**src/rtl/ring_rr_arbiter_pkg.sv**
```systemverilog
// rtl/ring_rr_arbiter_pkg.sv - shared types and helper functions for the ring round-robin arbiter
// Package ring_arb_pkg.
//   arb_state_e  : arbiter FSM states (ST_IDLE, ST_GRANT)
//   rotl_onehot  : rotate an n-bit one-hot vector left by one, bit n-1 wraps to bit 0
//   onehot2bin   : binary index of the set bit of a one-hot vector
//   rr_pick      : first set request at or above the token bit, wrapping at n; 0 if none
// Functions work on ARB_MAX_N-bit vectors with the active width n passed in,
// so callers zero-extend their N-bit vectors and truncate the result.
package ring_arb_pkg;

  localparam int ARB_MAX_N = 32;
  localparam int ARB_IW    = 5;

  typedef logic [ARB_MAX_N-1:0] arb_vec_t;
  typedef logic [ARB_IW:0]      arb_cnt_t;

  typedef enum logic {
    ST_IDLE,
    ST_GRANT
  } arb_state_e;

  function automatic arb_vec_t rotl_onehot(input arb_vec_t v, input arb_cnt_t n);
    arb_vec_t r;
    arb_cnt_t top;
    r = '0;
    for (int i = 1; i < ARB_MAX_N; i++) begin
      if (arb_cnt_t'(i) < n) r[i] = v[i-1];
    end
    top  = n - arb_cnt_t'(1);
    r[0] = v[top[ARB_IW-1:0]];
    return r;
  endfunction

  function automatic logic [ARB_IW-1:0] onehot2bin(input arb_vec_t v);
    logic [ARB_IW-1:0] b;
    b = '0;
    for (int i = 0; i < ARB_MAX_N; i++) begin
      if (v[i]) b = b | ARB_IW'(i);
    end
    return b;
  endfunction

  function automatic arb_vec_t rr_pick(input arb_vec_t req, input arb_vec_t tok,
                                       input arb_cnt_t n);
    arb_vec_t win;
    arb_cnt_t start;
    arb_cnt_t idx;
    logic     found;
    win   = '0;
    start = '0;
    found = 1'b0;
    for (int i = 0; i < ARB_MAX_N; i++) begin
      if (tok[i]) start = arb_cnt_t'(i);
    end
    // Walk n positions starting at the token; start + k never exceeds 2n-2,
    // so a single conditional subtract is enough for the wrap.
    for (int k = 0; k < ARB_MAX_N; k++) begin
      idx = start + arb_cnt_t'(k);
      if (idx >= n) idx = idx - n;
      if (!found && (arb_cnt_t'(k) < n) && req[idx[ARB_IW-1:0]]) begin
        win[idx[ARB_IW-1:0]] = 1'b1;
        found = 1'b1;
      end
    end
    return win;
  endfunction

endpackage

```
**src/rtl/ring_rr_arbiter_if.sv**
```systemverilog
// rtl/ring_rr_arbiter_if.sv - request/grant bundle between requesters and the arbiter
// Signals:
//   in_req   [N]    level requests, one per requester
//   o_gnt    [N]    one-hot grant, all-zero when idle
//   o_gnt_id [IDW]  binary index of the owner, 0 when idle
//   o_busy          any grant active
// Modports: master = requester side, slave = arbiter side.
interface ring_rr_arbiter_if #(
  parameter int N   = 4,
  parameter int IDW = $clog2(N)
);

  logic [N-1:0]   in_req;
  logic [N-1:0]   o_gnt;
  logic [IDW-1:0] o_gnt_id;
  logic           o_busy;

  modport master (output in_req, input o_gnt, input o_gnt_id, input o_busy);
  modport slave  (input in_req, output o_gnt, output o_gnt_id, output o_busy);

endinterface

```
**src/rtl/ring_rr_arbiter_token.sv**
```systemverilog
// rtl/ring_rr_arbiter_token.sv - one-hot rotating token register that seeds the winner search
// Module ring_token.
// Ports:
//   in_clk    clock, rising edge
//   in_rst_n  asynchronous active-low reset, token returns to bit 0
//   in_clr    synchronous clear, token returns to bit 0 (beats in_load)
//   in_load   load in_val into the token
//   in_val    next token value, one-hot
//   o_tok     current token, one-hot
module ring_token #(
  parameter int N = 4
) (
  input  logic         in_clk,
  input  logic         in_rst_n,
  input  logic         in_clr,
  input  logic         in_load,
  input  logic [N-1:0] in_val,
  output logic [N-1:0] o_tok
);

  localparam logic [N-1:0] SEED = N'(1);

  always_ff @(posedge in_clk or negedge in_rst_n) begin
    if (!in_rst_n) begin
      o_tok <= SEED;
    end else if (in_clr) begin
      o_tok <= SEED;
    end else if (in_load) begin
      o_tok <= in_val;
    end
  end

endmodule

```
**src/rtl/ring_rr_arbiter.sv**
```systemverilog
// rtl/ring_rr_arbiter.sv - round-robin arbiter with one-hot token ring and held grants
// Top module ring_rr_arbiter. Optional feature macro: ARB_HOLD_LIMIT_EN (hold-time revoke).
// Ports:
//   in_clk    clock, rising edge
//   in_rst_n  asynchronous active-low reset
//   in_clr    synchronous clear: drop grant, re-seed token to bit 0
//   arb       ring_rr_arbiter_if.slave: in_req in, o_gnt / o_gnt_id / o_busy out (all registered)
// An owner keeps the grant while its request stays high. On release (or revoke when
// ARB_HOLD_LIMIT_EN is defined) the token moves just past the owner and the search from
// that new token runs in the same cycle, so a waiting requester takes over without an idle cycle.
module ring_rr_arbiter
  import ring_arb_pkg::*;
#(
  parameter int N        = 4,
  parameter int IDW      = $clog2(N),
  parameter int MAX_HOLD = 8
) (
  input logic              in_clk,
  input logic              in_rst_n,
  input logic              in_clr,
  ring_rr_arbiter_if.slave arb
);

  localparam arb_cnt_t NW = arb_cnt_t'(N);

  arb_state_e     st_q, st_d;
  logic [N-1:0]   gnt_q, gnt_d;
  logic [IDW-1:0] id_q, id_d;
  logic           busy_q, busy_d;
  logic [N-1:0]   tok, tok_val, search_tok, pick;
  logic           tok_load;
  logic           owner_req;
  logic           revoke;
  logic           hand_off;

  ring_token #(.N(N)) u_token (
    .in_clk   (in_clk),
    .in_rst_n (in_rst_n),
    .in_clr   (in_clr),
    .in_load  (tok_load),
    .in_val   (tok_val),
    .o_tok    (tok)
  );

  assign owner_req = |(arb.in_req & gnt_q);
  assign tok_val   = N'(rotl_onehot(ARB_MAX_N'(gnt_q), NW));

`ifdef ARB_HOLD_LIMIT_EN
  localparam int HW = $clog2(MAX_HOLD + 1);

  logic [HW-1:0] hold_q, hold_d;
  logic          others_req;

  assign others_req = |(arb.in_req & ~gnt_q);
  // Revoke only when someone else is waiting; otherwise the owner keeps going
  // and the counter just sits at MAX_HOLD.
  assign revoke = (st_q == ST_GRANT) && owner_req && others_req && (hold_q >= HW'(MAX_HOLD));
`else
  localparam int unused_max_hold = MAX_HOLD;
  assign revoke = 1'b0;
`endif

  assign hand_off   = (st_q == ST_GRANT) && (!owner_req || revoke);
  // The outgoing owner sits last in the search from rotl(owner), so it only
  // wins back on revoke when nobody else asks, which revoke already excludes.
  assign search_tok = hand_off ? tok_val : tok;
  assign pick       = N'(rr_pick(ARB_MAX_N'(arb.in_req), ARB_MAX_N'(search_tok), NW));

  always_comb begin
    st_d     = st_q;
    gnt_d    = gnt_q;
    tok_load = 1'b0;
    if (in_clr) begin
      st_d  = ST_IDLE;
      gnt_d = '0;
    end else begin
      case (st_q)
        ST_IDLE: begin
          if (|arb.in_req) begin
            gnt_d = pick;
            st_d  = ST_GRANT;
          end
        end
        ST_GRANT: begin
          if (hand_off) begin
            tok_load = 1'b1;
            gnt_d    = pick;
            st_d     = (|pick) ? ST_GRANT : ST_IDLE;
          end
        end
        default: begin
          st_d  = ST_IDLE;
          gnt_d = '0;
        end
      endcase
    end
  end

  assign id_d   = IDW'(onehot2bin(ARB_MAX_N'(gnt_d)));
  assign busy_d = |gnt_d;

  always_ff @(posedge in_clk or negedge in_rst_n) begin
    if (!in_rst_n) begin
      st_q   <= ST_IDLE;
      gnt_q  <= '0;
      id_q   <= '0;
      busy_q <= 1'b0;
    end else begin
      st_q   <= st_d;
      gnt_q  <= gnt_d;
      id_q   <= id_d;
      busy_q <= busy_d;
    end
  end

`ifdef ARB_HOLD_LIMIT_EN
  // Counts grant cycles of the current owner; 1 on the first cycle of every new grant.
  always_comb begin
    hold_d = hold_q;
    if (in_clr) begin
      hold_d = '0;
    end else if (st_q == ST_IDLE) begin
      hold_d = (|arb.in_req) ? HW'(1) : '0;
    end else if (hand_off) begin
      hold_d = (|pick) ? HW'(1) : '0;
    end else if (hold_q < HW'(MAX_HOLD)) begin
      hold_d = hold_q + HW'(1);
    end
  end

  always_ff @(posedge in_clk or negedge in_rst_n) begin
    if (!in_rst_n) begin
      hold_q <= '0;
    end else begin
      hold_q <= hold_d;
    end
  end
`endif

  assign arb.o_gnt    = gnt_q;
  assign arb.o_gnt_id = id_q;
  assign arb.o_busy   = busy_q;

endmodule
```
**src/flat_wrapper.sv**
```systemverilog
// flat-port wrapper written by rule: the top's interface ports become plain ports
module ring_rr_arbiter_flat import ring_arb_pkg::*;
#(
  parameter int N        = 4,
  parameter int IDW      = $clog2(N),
  parameter int MAX_HOLD = 8
)
  (in_clk, in_rst_n, in_clr, arb_in_req, arb_o_gnt, arb_o_gnt_id, arb_o_busy);
  ring_rr_arbiter_if #(.N(N), .IDW(IDW)) arb_i ();
  input logic in_clk;
  input logic in_rst_n;
  input logic in_clr;
  input wire logic [$bits(arb_i.in_req)-1:0] arb_in_req;
  output wire logic [$bits(arb_i.o_gnt)-1:0] arb_o_gnt;
  output wire logic [$bits(arb_i.o_gnt_id)-1:0] arb_o_gnt_id;
  output wire logic [$bits(arb_i.o_busy)-1:0] arb_o_busy;
  assign arb_i.in_req = arb_in_req;
  assign arb_o_gnt = arb_i.o_gnt;
  assign arb_o_gnt_id = arb_i.o_gnt_id;
  assign arb_o_busy = arb_i.o_busy;
  ring_rr_arbiter #(.N(N), .IDW(IDW), .MAX_HOLD(MAX_HOLD)) u_core (.in_clk(in_clk), .in_rst_n(in_rst_n), .in_clr(in_clr), .arb(arb_i));
endmodule
```
**config.mk**
```make
export PLATFORM = ihp-sg13g2
export DESIGN_NAME = ring_rr_arbiter_flat
export DESIGN_NICKNAME = d
export VERILOG_FILES = /design/src/rtl/ring_rr_arbiter_pkg.sv /design/src/rtl/ring_rr_arbiter_if.sv /design/src/rtl/ring_rr_arbiter_token.sv /design/src/rtl/ring_rr_arbiter.sv /design/src/flat_wrapper.sv
export SDC_FILE = /design/constraint.sdc
export NUM_CORES = 1
export LEC_CHECK = 0
export CAP_MARGIN = 20
export CELL_PAD_IN_SITES_DETAIL_PLACEMENT = 1
export CELL_PAD_IN_SITES_GLOBAL_PLACEMENT = 2
export CORE_MARGIN = 25
export CORE_UTILIZATION = 40
export DETAILED_ROUTE_END_ITERATION = 8
export DONT_BUFFER_PORTS = 1
export PLACE_DENSITY = 0.79
export SYNTH_ARGS = -nofsm -noshare
export SYNTH_HDL_FRONTEND = slang
export SYNTH_SLANG_ARGS = --single-unit
```
**constraint.sdc**
```tcl
create_clock -name in_clk -period 3.8 [get_ports in_clk]
set_clock_uncertainty 0.1 [all_clocks]
set_input_delay 0.38 -clock in_clk [delete_from_list [all_inputs] [get_ports in_clk]]
set_output_delay 0.38 -clock in_clk [all_outputs]
set_load 0.05 [all_outputs]
```
### Yosys cells after proc, flatten, opt, wreduce, memory -nomap -nowiden

Cells that the tools add are included.

| operators by class | value |
|---|---|
| add/sub/neg operators | 7 |
| order comparisons | 12 |
| mux-type cells | 48 |
| bitwise gates (word level) | 5 |
| reductions and logical operators | 17 |

Operators with widths:

| cell | count |
|---|---|
| 4-bit two-way mux | 10 |
| 6-bit by 3-bit >= comparator with 1-bit output (second input constant) | 4 |
| 5-bit by 6-bit less-than comparator with 1-bit output (second input constant) | 4 |
| 1-bit binary-select mux with 5-bit select | 4 |
| 1-bit demux with 5-bit select | 4 |
| 5-bit by 1-bit >= comparator with 1-bit output (second input constant) | 4 |
| 1-bit two-way mux | 20 |
| 5-bit two-way mux | 4 |
| 5-bit by 3-bit subtractor with 5-bit output (second input constant) | 4 |
| 4-bit OR reduction | 4 |
| 6-bit by 2-bit adder with 6-bit output (second input constant) | 2 |
| 6-bit two-way mux | 2 |
| 4-bit OR | 3 |
| 1-bit logical AND | 8 |
| 4-bit case mux with 2 select lines | 1 |
| 6-bit by 1-bit adder with 6-bit output (second input constant) | 1 |
| 4-bit AND | 1 |
| 1-bit logical NOT | 4 |
| 2-bit two-way mux | 2 |
| 1-bit case mux with 2 select lines | 1 |
| 2-bit nonzero test | 1 |
| 1-bit NOT | 1 |

| storage, ports and cells | value |
|---|---|
| register bits after elaboration | 12 |
| output and inout port bits | 7 |
| word-level logic and storage cells | 94 |

### Longest topological paths before layout

Gate-level depths: netlist of run 1.

| depth | value |
|---|---|
| depth in word-level cells | 28 |
| depth in mapped cells | 11 |

### Modules after synthesis

Synthesis of run 1 repeated with hierarchy kept, for this count alone.

| unflattened totals | value |
|---|---|
| cell total of the unflattened synthesis | 138 |
| area total of the unflattened synthesis | 1928.4 um^2 |

Modules (own cells, without submodules):

| module | times used | cells each | area each (um^2) | seq. area each (um^2) |
|---|---|---|---|---|
| ring_rr_arbiter | 1 | 121 | 1618.2 | 391.9 |
| ring_token | 1 | 17 | 310.3 | 196.0 |

### Worst setup path after synthesis of run 1

OpenSTA, ideal clock, no wires.

| timing | value |
|---|---|
| path type | input-to-reg |
| start point | input arb_in_req[1] |
| end point | register u_core.busy_q (netlist: u_core.arb.o_busy) |
| setup time | 0.128 ns |
| data arrival time | 1.855 ns |
| data required time | 3.572 ns |
| path slack | 1.717 ns |
| stages | 10 |
| path through | buf_8 -> a22oi_1 -> nand4_1 -> a21o_2 -> mux2_1 -> a221oi_1 -> o21ai_1 -> o21ai_1 -> nand4_1 -> nand3b_1 |

| between the ends | value |
|---|---|
| cells in the longest elaborated chain, start to end | 26 |
| elaborated cells between the ends (all ways) | 73 |
| those cells by class | add/sub (7); order compare (12); mux (35); bitwise (4); reduce/logical (15) |

Ends and longest elaborated chain:

| what | RTL line | RTL |
|---|---|---|
| start: declaration | flat_wrapper.sv:13 | `input wire logic [$bits(arb_i.in_req)-1:0] arb_in_req;` |
| parallel branches: the longest is 23 deep, another holds 6-bit by 1-bit adder with 6-bit output | n/a |  |
| 4-bit case mux with 2 select lines (*) | ring_rr_arbiter.sv:77 | `case (st_q)` |
| 4-bit two-way mux (*) | ring_rr_arbiter.sv:73 | `if (in_clr) begin` |
| 4-bit OR reduction (*) | ring_rr_arbiter.sv:100 | `assign busy_d = \|gnt_d;` |
| via u_core.busy_d | ring_rr_arbiter.sv:29 | `logic busy_q, busy_d;` |
| end signal: assignment | ring_rr_arbiter.sv:112 | `busy_q <= busy_d;` |
| end: declaration | ring_rr_arbiter.sv:29 |  |

Mark *: on every way through the listed nets, which the timed path passes. The select of a mux whose other input is x is not followed.
A chain may end at the register's enable or synchronous reset.

### Worst setup path after layout of run 1

| timing | value |
|---|---|
| start point | register u_core.gnt_q[3] (netlist: u_core.arb.o_gnt[3]) |
| end point | register u_core.busy_q (netlist: u_core.arb.o_busy) |

| between the ends | value |
|---|---|
| cells in the longest elaborated chain, start to end | 26 |
| elaborated cells between the ends (all ways) | 72 |
| those cells by class | add/sub (7); order compare (12); mux (35); bitwise (4); reduce/logical (14) |

Ends and longest elaborated chain:

| what | RTL line | RTL |
|---|---|---|
| start: declaration | ring_rr_arbiter.sv:27 | `logic [N-1:0] gnt_q, gnt_d;` |
| start signal: assignment | ring_rr_arbiter.sv:110 | `gnt_q <= gnt_d;` |
| parallel branches: the longest is 23 deep, another holds 6-bit by 1-bit adder with 6-bit output | n/a |  |
| 4-bit case mux with 2 select lines (*) | ring_rr_arbiter.sv:77 |  |
| 4-bit two-way mux (*) | ring_rr_arbiter.sv:73 |  |
| 4-bit OR reduction (*) | ring_rr_arbiter.sv:100 |  |
| via u_core.busy_d | ring_rr_arbiter.sv:29 |  |

Marked as above.

==> flow_summary.ini, run 1 <==
[floorplanning]
pin_count = 14
die_h_microns = 114
die_x_microns = 114
taps = 0
start_util_pct = 42.8
dieArea_sq_um = 13100
num_rows = 16
coreArea_sq_um = 3860

[final_layout]
insertedDiodeCount = 0
final_cell_area_sq_um = 1650
fin_nets = 135
multi_input_area_sq_um = 1010
regArea_sq_um = 539
syn_to_final_growth_pct = 0.110
drive_above_1_share_pct = 3.15
fill_cells = 297

[worst_setup_path]
crit_start = u_core.arb.o_gnt[3]
crit_type = reg2reg
worst_ep_required_time_ps = 3750
reg2reg_from = u_core.arb.o_gnt[3]
worstPathArrival_ps = 2430
worst_setup_path_start_kind = register
endpoint_kind = register
crit_path_max_fanout = 7

[sta]
min_period_ps = 2480
fmax_mhz = 403
rsz0062_at_grt = no
hold_violations = 0
fin_tns_setup_ps = 0
slew_headroom_pct = 84.3
finalSetupViolCount = 0
fin_crit_sh_pct = 65.3
worst_pin_slew_ps = 395
drv_fanout = 0
slew_viol_final = 0

[detailed_routing]
routed-wl-metal3_mm = 1.84
remaining_drc_errors = 0
routed_wl_mm = 3.95
wl_metal2_mm = 2.02
first_iter_violations = 60
wl_per_cell_microns = 31.1
firstDrtPassIters = 4
drtAntennaViolNets = 0
highest_layer = Metal4
viasPerCell = 7.56
num_vias = 960
route.metal4.wl_microns = 91

[yosys]
synth_top_cell_area_share_pct = 32.6
synth.distinct_cells = 26
syn_inst = 125
synth_area_leader_cell = dfrbpq_1
synth_seq_cells = 11
synth_nets = 132
ys_seq_area_share_pct = 32.6
syn_area_sq_um = 1650
avgSynthCellArea_sq_um = 13.2
ys_warn_count = 1
synthTopCellsByArea = dfrbpq_1, a21oi_1, nor2_1

[grt]
antenna_found_initial = 0
grt_pass1_wl_mm = 6.32
overflow = 0
grt_pass1_vias = 984
grt_max_degree = 12
track_usage_pct = 4.44

[clocking]
ctsRootBufferMaster = buf_2
ctsResizeCount = 0
cts.sinks = 11
numCtsBuffers = 3
cts_tree = done
hold_buffers = 0
cts_htree_levels = 1
clkLatencyLatePin_ps = 160
clkSlewWorstSetupHoldPaths_ps = 60
clockBufferDepth = 2
cts_setup_buffers = 0

[power]
power.leakage_nw = 129
p_clk_share_pct = 10.5
p_per_area_nw_per_um2 = 234
combPwrFrac_pct = 30.8
p_int_mw = 0.250
ir_drop_mv = 3.65
p_sw_mw = 0.137
pwr-share-seq_pct = 58.7
p_sw_share_pct = 35.3

[hold_path]
min_path_type = in2reg
min_from = in_clr

[place]
gp_routability_congestion = 0.446
portBuffers = 0
postPlaceCellArea_sq_um = 1620
hpwl_mm = 3.15

[run_status]
outcome = completed

[run]
maxCapViolCount = 0
==> cell type report <==
cell class / count / share of cell area [%]
Clock buffer: 3 / 1.64
Inverter: 10 / 3.29
Clock inverter: 1 / 0.329
Sequential cell: 11 / 32.6
Multi-Input combinational cell: 99 / 60.9
Timing Repair Buffer: 3 / 1.32
==> stage by stage <==
stage          util (%)  power, mW  worst slack [ps]  std cells  hold slack [ps]
6_report           42.9      0.387              1320        127              161
3_5_place_dp       42.0      0.349              1350        123              235
4_1_cts            42.9      0.388              1340        127              156
5_1_grt            42.9      0.408              1100        127              141
2_1_floorplan         -      0.319              1720        125              199
3_3_place_gp       42.0      0.349              1400        123              228
==> state kept, by name, indices dropped and copies added, names as in the netlist <==
name and cells:
u_core.arb.o_gnt 4, u_core.arb.o_gnt_id 2, u_core.u_token.o_tok 3, u_core.arb.o_busy 1
u_core.st_q 1
==> layer usage <==
metal / global-route usage (%) / vias up
Metal5: 0 / -
Metal1: - / 467
Metal3: 7.12 / 22
Metal4: 0 / 0
Metal2: 11.1 / 471
==> cell families (layout without fill, tap and decap cells) <==
kind of cell | Yosys count | in the layout | share of synthesized area [%]
AO/OA/AOI/OAI | 36 | 36 | 21.9
flip-flops | 11 | 11 | 32.6
AND/OR/NAND/NOR | 57 | 57 | 31.2
multiplexers | 6 | 6 | 7.79
buffers and inverters | 15 | 17 | 6.48
==> power by group through the flow <==
stage,clock network (mW),logic [mW],registers [mW]
finish,0.0407,0.119,0.227
global route,0.0469,0.130,0.231
CTS,0.0422,0.117,0.229
detailed placement,0,0.116,0.232
global placement,0,0.117,0.232
floorplan,0,0.0891,0.230
==> cells in the mapped netlist <==
| cell type | number |
|---|---|
| a21o_1 | 2 |
| a221oi_1 | 2 |
| and3_1 | 1 |
| nand3b_1 | 2 |
| nor2_1 | 13 |
| inv_1 | 10 |
| a21o_2 | 1 |
| nor3_1 | 3 |
| mux2_1 | 5 |
| and2_1 | 3 |
| mux4_1 | 1 |
| dfrbpq_1 | 11 |
| nor4_1 | 5 |
| buf_8 | 1 |
| nand3_1 | 3 |
| or2_1 | 3 |
| nor2b_1 | 2 |
| nand4_1 | 5 |
| o21ai_1 | 10 |
| and4_1 | 2 |
| buf_1 | 4 |
| a21oi_1 | 14 |
| nand2b_1 | 2 |
| a22oi_1 | 7 |
| nand2_1 | 12 |
| or3_1 | 1 |
==> path summary, 6_finish.rpt <==
path | endpoint | slack (ps) | depth (start not counted)
min reg2reg | u_core.u_token.o_tok[1] | 240 | 2
min | u_core.u_token.o_tok[1] | 160 | 1
max | u_core.arb.o_busy | 1320 | 10
max in group asynchronous | u_core.arb.o_gnt[1] | 3370 | 0
min in group asynchronous | u_core.u_token.o_tok[2] | 210 | 0
max reg2reg | u_core.arb.o_busy | 1320 | 10
==> worst max-delay path: stages, from the launching register on <==
cell      delay [ps]
dfrbpq_1         340
a22oi_1          300
nand4_1          320
buf_1            190
a22oi_1          190
nor2_1           120
a221oi_1         240
o21ai_1          130
o21ai_1          170
nand4_1          130
nand3b_1         120
==> placed cells by master, fill, tap and decap left out <==
cell type,Yosys,routed
inv_1,10,11
nor4_1,5,5
a21oi_1,14,14
a221oi_1,2,2
nand3b_1,2,2
o21ai_1,10,10
nand2_1,12,12
buf_2,0,3
a21o_1,2,2
nor2_1,13,13
mux4_1,1,1
and4_1,2,2
buf_1,4,3
nand4_1,5,5
a21o_2,1,1
nand2b_1,2,2
or2_1,3,3
mux2_1,5,5
nand3_1,3,3
nor3_1,3,3
dfrbpq_1,11,11
and2_1,3,3
nor2b_1,2,2
or3_1,1,1
a22oi_1,7,7
and3_1,1,1
Note: power is estimated with default switching activity, not from simulation.
==> inputs of run 2 (changes only) <==
- ABC_AREA: default -> 1
- CORE_UTILIZATION: 40 -> 33
- PLACE_DENSITY: 0.79 -> 0.72
- clock period: 3.8 -> 2 ns (I/O delays scaled with it)
==> flow_summary.ini, run 2 <==
[sta]
fin_crit_sh_pct = 99.4
hold_ws_ps = 25.3
drv_fanout = 0
slew_headroom_pct = 88.9
fin_ws_ps = 11.8
rsz0062_at_grt = yes
hold_violations = 0
slew_viol_final = 0
worst_pin_slew_ps = 278
min_period_ps = 1990
finalSetupViolCount = 0
fmax_mhz = 503
fin_tns_setup_ps = 0

[worst_setup_path]
worstReg2RegEnd = u_core.arb.o_busy
worstPathArrival_ps = 1950
cp.depth = 20
rrSetupSlack_ps = 10
slowest_delay_ps = 200
crit_path_max_fanout = 6
cp_slowest_cell = dfrbpq_2
crit_chain = inv_4 > a21oi_2 > nand2_2 > buf_1 > nand2_1 > nand2_2 > o21ai_1 > buf_2 > nand2_1 > nand3_1 > nand2_2 > buf_1 > nand3_1 > nand2_1 > nor2_2 > nand3_1 > nand2b_1 > a21oi_2 > nor2_2 > nand2_2
endpoint_kind = register
crit_type = reg2reg
worst_ep_required_time_ps = 1960
crit_buf_inv = 4
crit_path_frequent_cell = nand2_2
path_delay_family = simple AND/OR/NAND/NOR gates
reg2reg_depth = 20
reg2reg_from = u_core.st_q
worst_setup_path_start_kind = register

[yosys]
ys_seq_area_share_pct = 32.1
synth_compound_area_share_pct = 8.32
synth_area_leader_cell = dfrbpq_1
syn_area_sq_um = 1680
synth_comb_area_leader = simple AND/OR/NAND/NOR gates
yosys-top-cells-count = nand2_1, nand3_1, nor2_1
synthTopCellsByArea = dfrbpq_1, nand2_1, nand3_1
yosysMostFrequentCell = nand2_1
synth_seq_cells = 11
synth-xor-area-share_pct = 0
synth_mux_area_share_pct = 0
synth_top_cell_area_share_pct = 32.1
synth.distinct_cells = 18
ys_warn_count = 1
syn_inst = 146
synthSimpleGateAreaFrac_pct = 54.2
synth_ff_type = dfrbpq_1
avgSynthCellArea_sq_um = 11.5
synth_nets = 153

[grt]
track_usage_pct = 3.90
grt_pass1_vias = 1013
antenna_found_initial = 0
overflow = 0
grt_pass1_wl_mm = 6.33
grt_max_degree = 12

[run_status]
outcome = completed

[clocking]
numCtsBuffers = 3
clkLatencyLatePin_ps = 170
cts_tree = done
cts_htree_levels = 1
cts.sinks = 11
clockBufferDepth = 2
clkSlewWorstSetupHoldPaths_ps = 40
ctsRootBufferMaster = buf_4

[power]
power.leakage_nw = 158
p_per_area_nw_per_um2 = 713
ir_drop_mv = 5.76

[detailed_routing]
drtAntennaViolNets = 0
remaining_drc_errors = 0
first_iter_violations = 23
routed_wl_mm = 4.09
num_vias = 1001
firstDrtPassIters = 4
wl_per_cell_microns = 22.8
viasPerCell = 5.59

[run]
maxCapViolCount = 0

[floorplanning]
taps = 0
coreArea_sq_um = 4800
die_x_microns = 121
num_rows = 18
pin_count = 14
dieArea_sq_um = 14700
start_util_pct = 35.0
die_h_microns = 121

[hold_path]
min_path_type = in2async

[final_layout]
drive_above_1_share_pct = 27.4
fin_nets = 187
syn_to_final_growth_pct = 22.0
fill_cells = 393
largest_register_ff_count = 4
final_cell_mix = nand2_1, nand3_1, buf_1
final_util_pct = 42.7
final_cell_area_sq_um = 2050
final_common_cell = nand2_1
insertedDiodeCount = 0

[place]
gp_routability_congestion = 0.506
portBuffers = 0
postPlaceCellArea_sq_um = 1750
place_ws_ps = -20.4
hpwl_mm = 3.28
==> run 2: cell type report <==
cell class	count	area [sq um]	area share (%)
repair buffers	29	258	12.6
multi-input cells	119	1100	53.8
clock buffers	3	43.5	2.12
clock inverters	1	5.44	0.265
inverters	16	94.3	4.60
flip-flops and latches	11	546	26.6
==> run 2: cell families after synthesis <==
group	count (synthesis)
buf+inv	16
compound gates	13
simple gates	106
flops	11
==> run 2: worst reg2reg max path: cells and delay by family, from the launching register on <==
| kind | cells | stage delay (ps) |
|---|---|---|
| AO/OA/AOI/OAI | 3 | 300 |
| buffers and inverters | 4 | 360 |
| flip-flops | 1 | 200 |
| AND/OR/NAND/NOR | 13 | 920 |
==> run 2: layer usage <==
metal	GRT usage, %	up-vias	wire length, microns
Metal1	-	544	-
Metal3	5.76	6	1730
Metal4	0	0	12
Metal5	0	-	0
Metal2	10.4	451	2340
==> run 2: repair_timing <==
action,CTS,global route
pin swaps,5,18
hold buffers,2,0
setup buffers,3,15
endpoints found under the setup margin,3,7
gates resized for setup,1,20
endpoints found under the hold margin,5,0
==> run 2: worst max path at each step <==
stage | startpoint | end | slack (ps)
2_1_floorplan | u_core.arb.o_gnt[0] | u_core.arb.o_busy | 90
3_5_place_dp | u_core.arb.o_gnt[1] | u_core.arb.o_busy | -20
3_3_place_gp | u_core.st_q | u_core.arb.o_busy | 70
6_report | u_core.st_q | u_core.arb.o_busy | 10
4_1_cts | u_core.arb.o_gnt[1] | u_core.arb.o_busy | 7
5_1_grt | u_core.st_q | u_core.arb.o_gnt_id[1] | -200
==> run 2: through the flow <==
stage | cells | power (mW)
after floorplan | 146 | 1.03
after global placement | 155 | 1.20
after detailed placement | 155 | 1.22
after CTS | 164 | 1.33
after global routing | 179 | 1.59
final | 179 | 1.46
==> run 2: power by group <==
group	switching, mW	internal, mW	total [mW]
Combinational	0.552	0.333	0.885
Clock	0.0459	0.0566	0.103
Sequential	0.0687	0.404	0.473
==> inputs of run 3 (changes only) <==
- CORE_MARGIN: 25 -> 20
- CORE_UTILIZATION: 33 -> 34
- PLACE_DENSITY: 0.72 -> 0.73
- SYNTH_HIERARCHICAL: default -> 1
==> flow_summary.ini, run 3 <==
[run_status]
outcome = completed

[clocking]
clockBufferDepth = 2
clkLatencyLatePin_ps = 170
ctsRootBufferMaster = buf_4
numCtsBuffers = 3
cts.sinks = 11
clkSlewWorstSetupHoldPaths_ps = 40
cts_htree_levels = 1
cts_tree = done

[floorplanning]
die_x_microns = 111
num_rows = 18
taps = 0
coreArea_sq_um = 4830
pin_count = 14
die_h_microns = 111
start_util_pct = 35.7
dieArea_sq_um = 12400

[sta]
min_period_ps = 1860
drv_fanout = 0
worst_pin_slew_ps = 460
fin_crit_sh_pct = 93.1
fmax_mhz = 537
hold_violations = 0
rsz0062_at_grt = yes
slew_viol_final = 0
slew_headroom_pct = 81.7
finalSetupViolCount = 0

[power]
total_power_mw = 1.37
combPwrFrac_pct = 57.5
p_sw_share_pct = 47.0
pwr-share-seq_pct = 34.8
power.leakage_nw = 171
p_sw_mw = 0.644
p_clk_share_pct = 7.7
p_per_area_nw_per_um2 = 709
p_int_mw = 0.727
ir_drop_mv = 6.25

[place]
hpwl_mm = 3.11
postPlaceCellArea_sq_um = 1770
portBuffers = 0
gp_routability_congestion = 0.458

[worst_setup_path]
worst_ep_required_time_ps = 1950
reg2reg_depth = 18
cp.depth = 18
worst_setup_path_start_kind = register
crit_path_max_fanout = 4
crit_buf_inv = 2
crit_chain = nand2_2 > nand2_1 > nor2_2 > nand2_2 > buf_2 > o21ai_1 > a21oi_2 > nand2_2 > nand2_2 > o21ai_1 > buf_1 > nor3_2 > nor2_2 > nand3_1 > nand2_1 > nand2_2 > nand2_2 > nand3_1
cp_slowest_cell = dfrbpq_2
slowest_delay_ps = 200
path_delay_family = simple AND/OR/NAND/NOR gates
crit_type = reg2reg
crit_path_frequent_cell = nand2_2
endpoint_kind = register
worstPathArrival_ps = 1810

[grt]
track_usage_pct = 4.39
grt_pass1_vias = 1009
grt_max_degree = 12
antenna_found_initial = 0
overflow = 0
grt_pass1_wl_mm = 6.08

[final_layout]
largest_register_ff_count = 4
final_common_cell = nand2_1
insertedDiodeCount = 0
syn_to_final_growth_pct = 12.0
fill_cells = 386
final_util_pct = 40.0
final_cell_area_sq_um = 1930
drive_above_1_share_pct = 29.9
final_cell_mix = nand2_1, nand2_2, nand3_1
fin_nets = 175

[detailed_routing]
remaining_drc_errors = 0
firstDrtPassIters = 4
wl_per_cell_microns = 22.9
first_iter_violations = 70
viasPerCell = 5.87
drtAntennaViolNets = 0
num_vias = 980
routed_wl_mm = 3.82

[run]
maxCapViolCount = 0

[yosys]
ys_warn_count = 5
synth_nets = 155
syn_inst = 148
syn_area_sq_um = 1730
avgSynthCellArea_sq_um = 11.7

[hold_path]
min_path_type = in2async
run 3: power groups by stage:
stage | registers, mW | clock network [mW] | logic [mW]
2_1_floorplan | 0.546 | 0 | 0.497
5_1_grt | 0.484 | 0.117 | 0.879
4_1_cts | 0.478 | 0.108 | 0.734
6_report | 0.478 | 0.106 | 0.788
3_5_place_dp | 0.482 | 0 | 0.727
3_3_place_gp | 0.484 | 0 | 0.718
run 3: worst reg2reg max path, stage delays in order (launching register included):
cell and delay (ps):
dfrbpq_2 200, nand2_2 40, nand2_1 60, nor2_2 70, nand2_2 70, buf_2 100, o21ai_1 170, a21oi_2 100
nand2_2 60, nand2_2 60, o21ai_1 160, buf_1 120, nor3_2 40, nor2_2 60, nand3_1 100, nand2_1 60
nand2_2 50, nand2_2 50, nand3_1 70
run 3: final timing paths:
path | startpoint | endpoint | slack (ps)
worst min-delay path | in_rst_n | u_core/arb.o_busy | 20
worst max-delay path | u_core/arb.o_gnt[2] | u_core/arb.o_busy | 140
worst max register to register | u_core/arb.o_gnt[2] | u_core/arb.o_busy | 140
max in group asynchronous | in_rst_n | u_core/u_token/o_tok[2] | 1760
min in group in_clk | in_clr | u_core/u_token/o_tok[3] | 60
worst min register to register | u_core/u_token/o_tok[1] | u_core/u_token/o_tok[1] | 220
run 3: repair_timing:
action / 4_1_cts / 5_1_grt
endpoints found under the setup margin: 0 / 6
setup buffers: 0 / 7
hold buffers: 1 / 0
gates resized for setup: 0 / 13
endpoints found under the hold margin: 1 / 0
run 3: final cells by class:
type | instances | area, sq um | area share [%]
inverter | 16 | 96.2 | 4.97
clock inverter | 1 | 5.44 | 0.281
clock buffer | 3 | 43.5 | 2.25
sequential | 11 | 541 | 28.0
timing repair buffer | 17 | 143 | 7.41
multi-input combinational | 119 | 1100 | 57.1
run 3: metal layers:
metal | track usage, % | vias to the layer above | wire [microns] | share of wire (%)
Metal1 | - | 521 | - | -
Metal2 | 11.4 | 457 | 2200 | 58
Metal3 | 6.80 | 2 | 1620 | 42
Metal4 | 0 | 0 | 7 | 0.18
Metal5 | 0 | - | 0 | 0
run 3: stage by stage:
step | TNS, ps | hold WS (ps) | cells | worst slack (ps)
CTS | 0 | 21.2 | 160 | 45.2
detailed placement | 0 | 162 | 155 | 67.5
floorplan | 0 | 156 | 148 | 92.2
global placement | 0 | 160 | 155 | 126
global route | -60.2 | 13.9 | 167 | -34.8
finish | 0 | 21.7 | 167 | 138
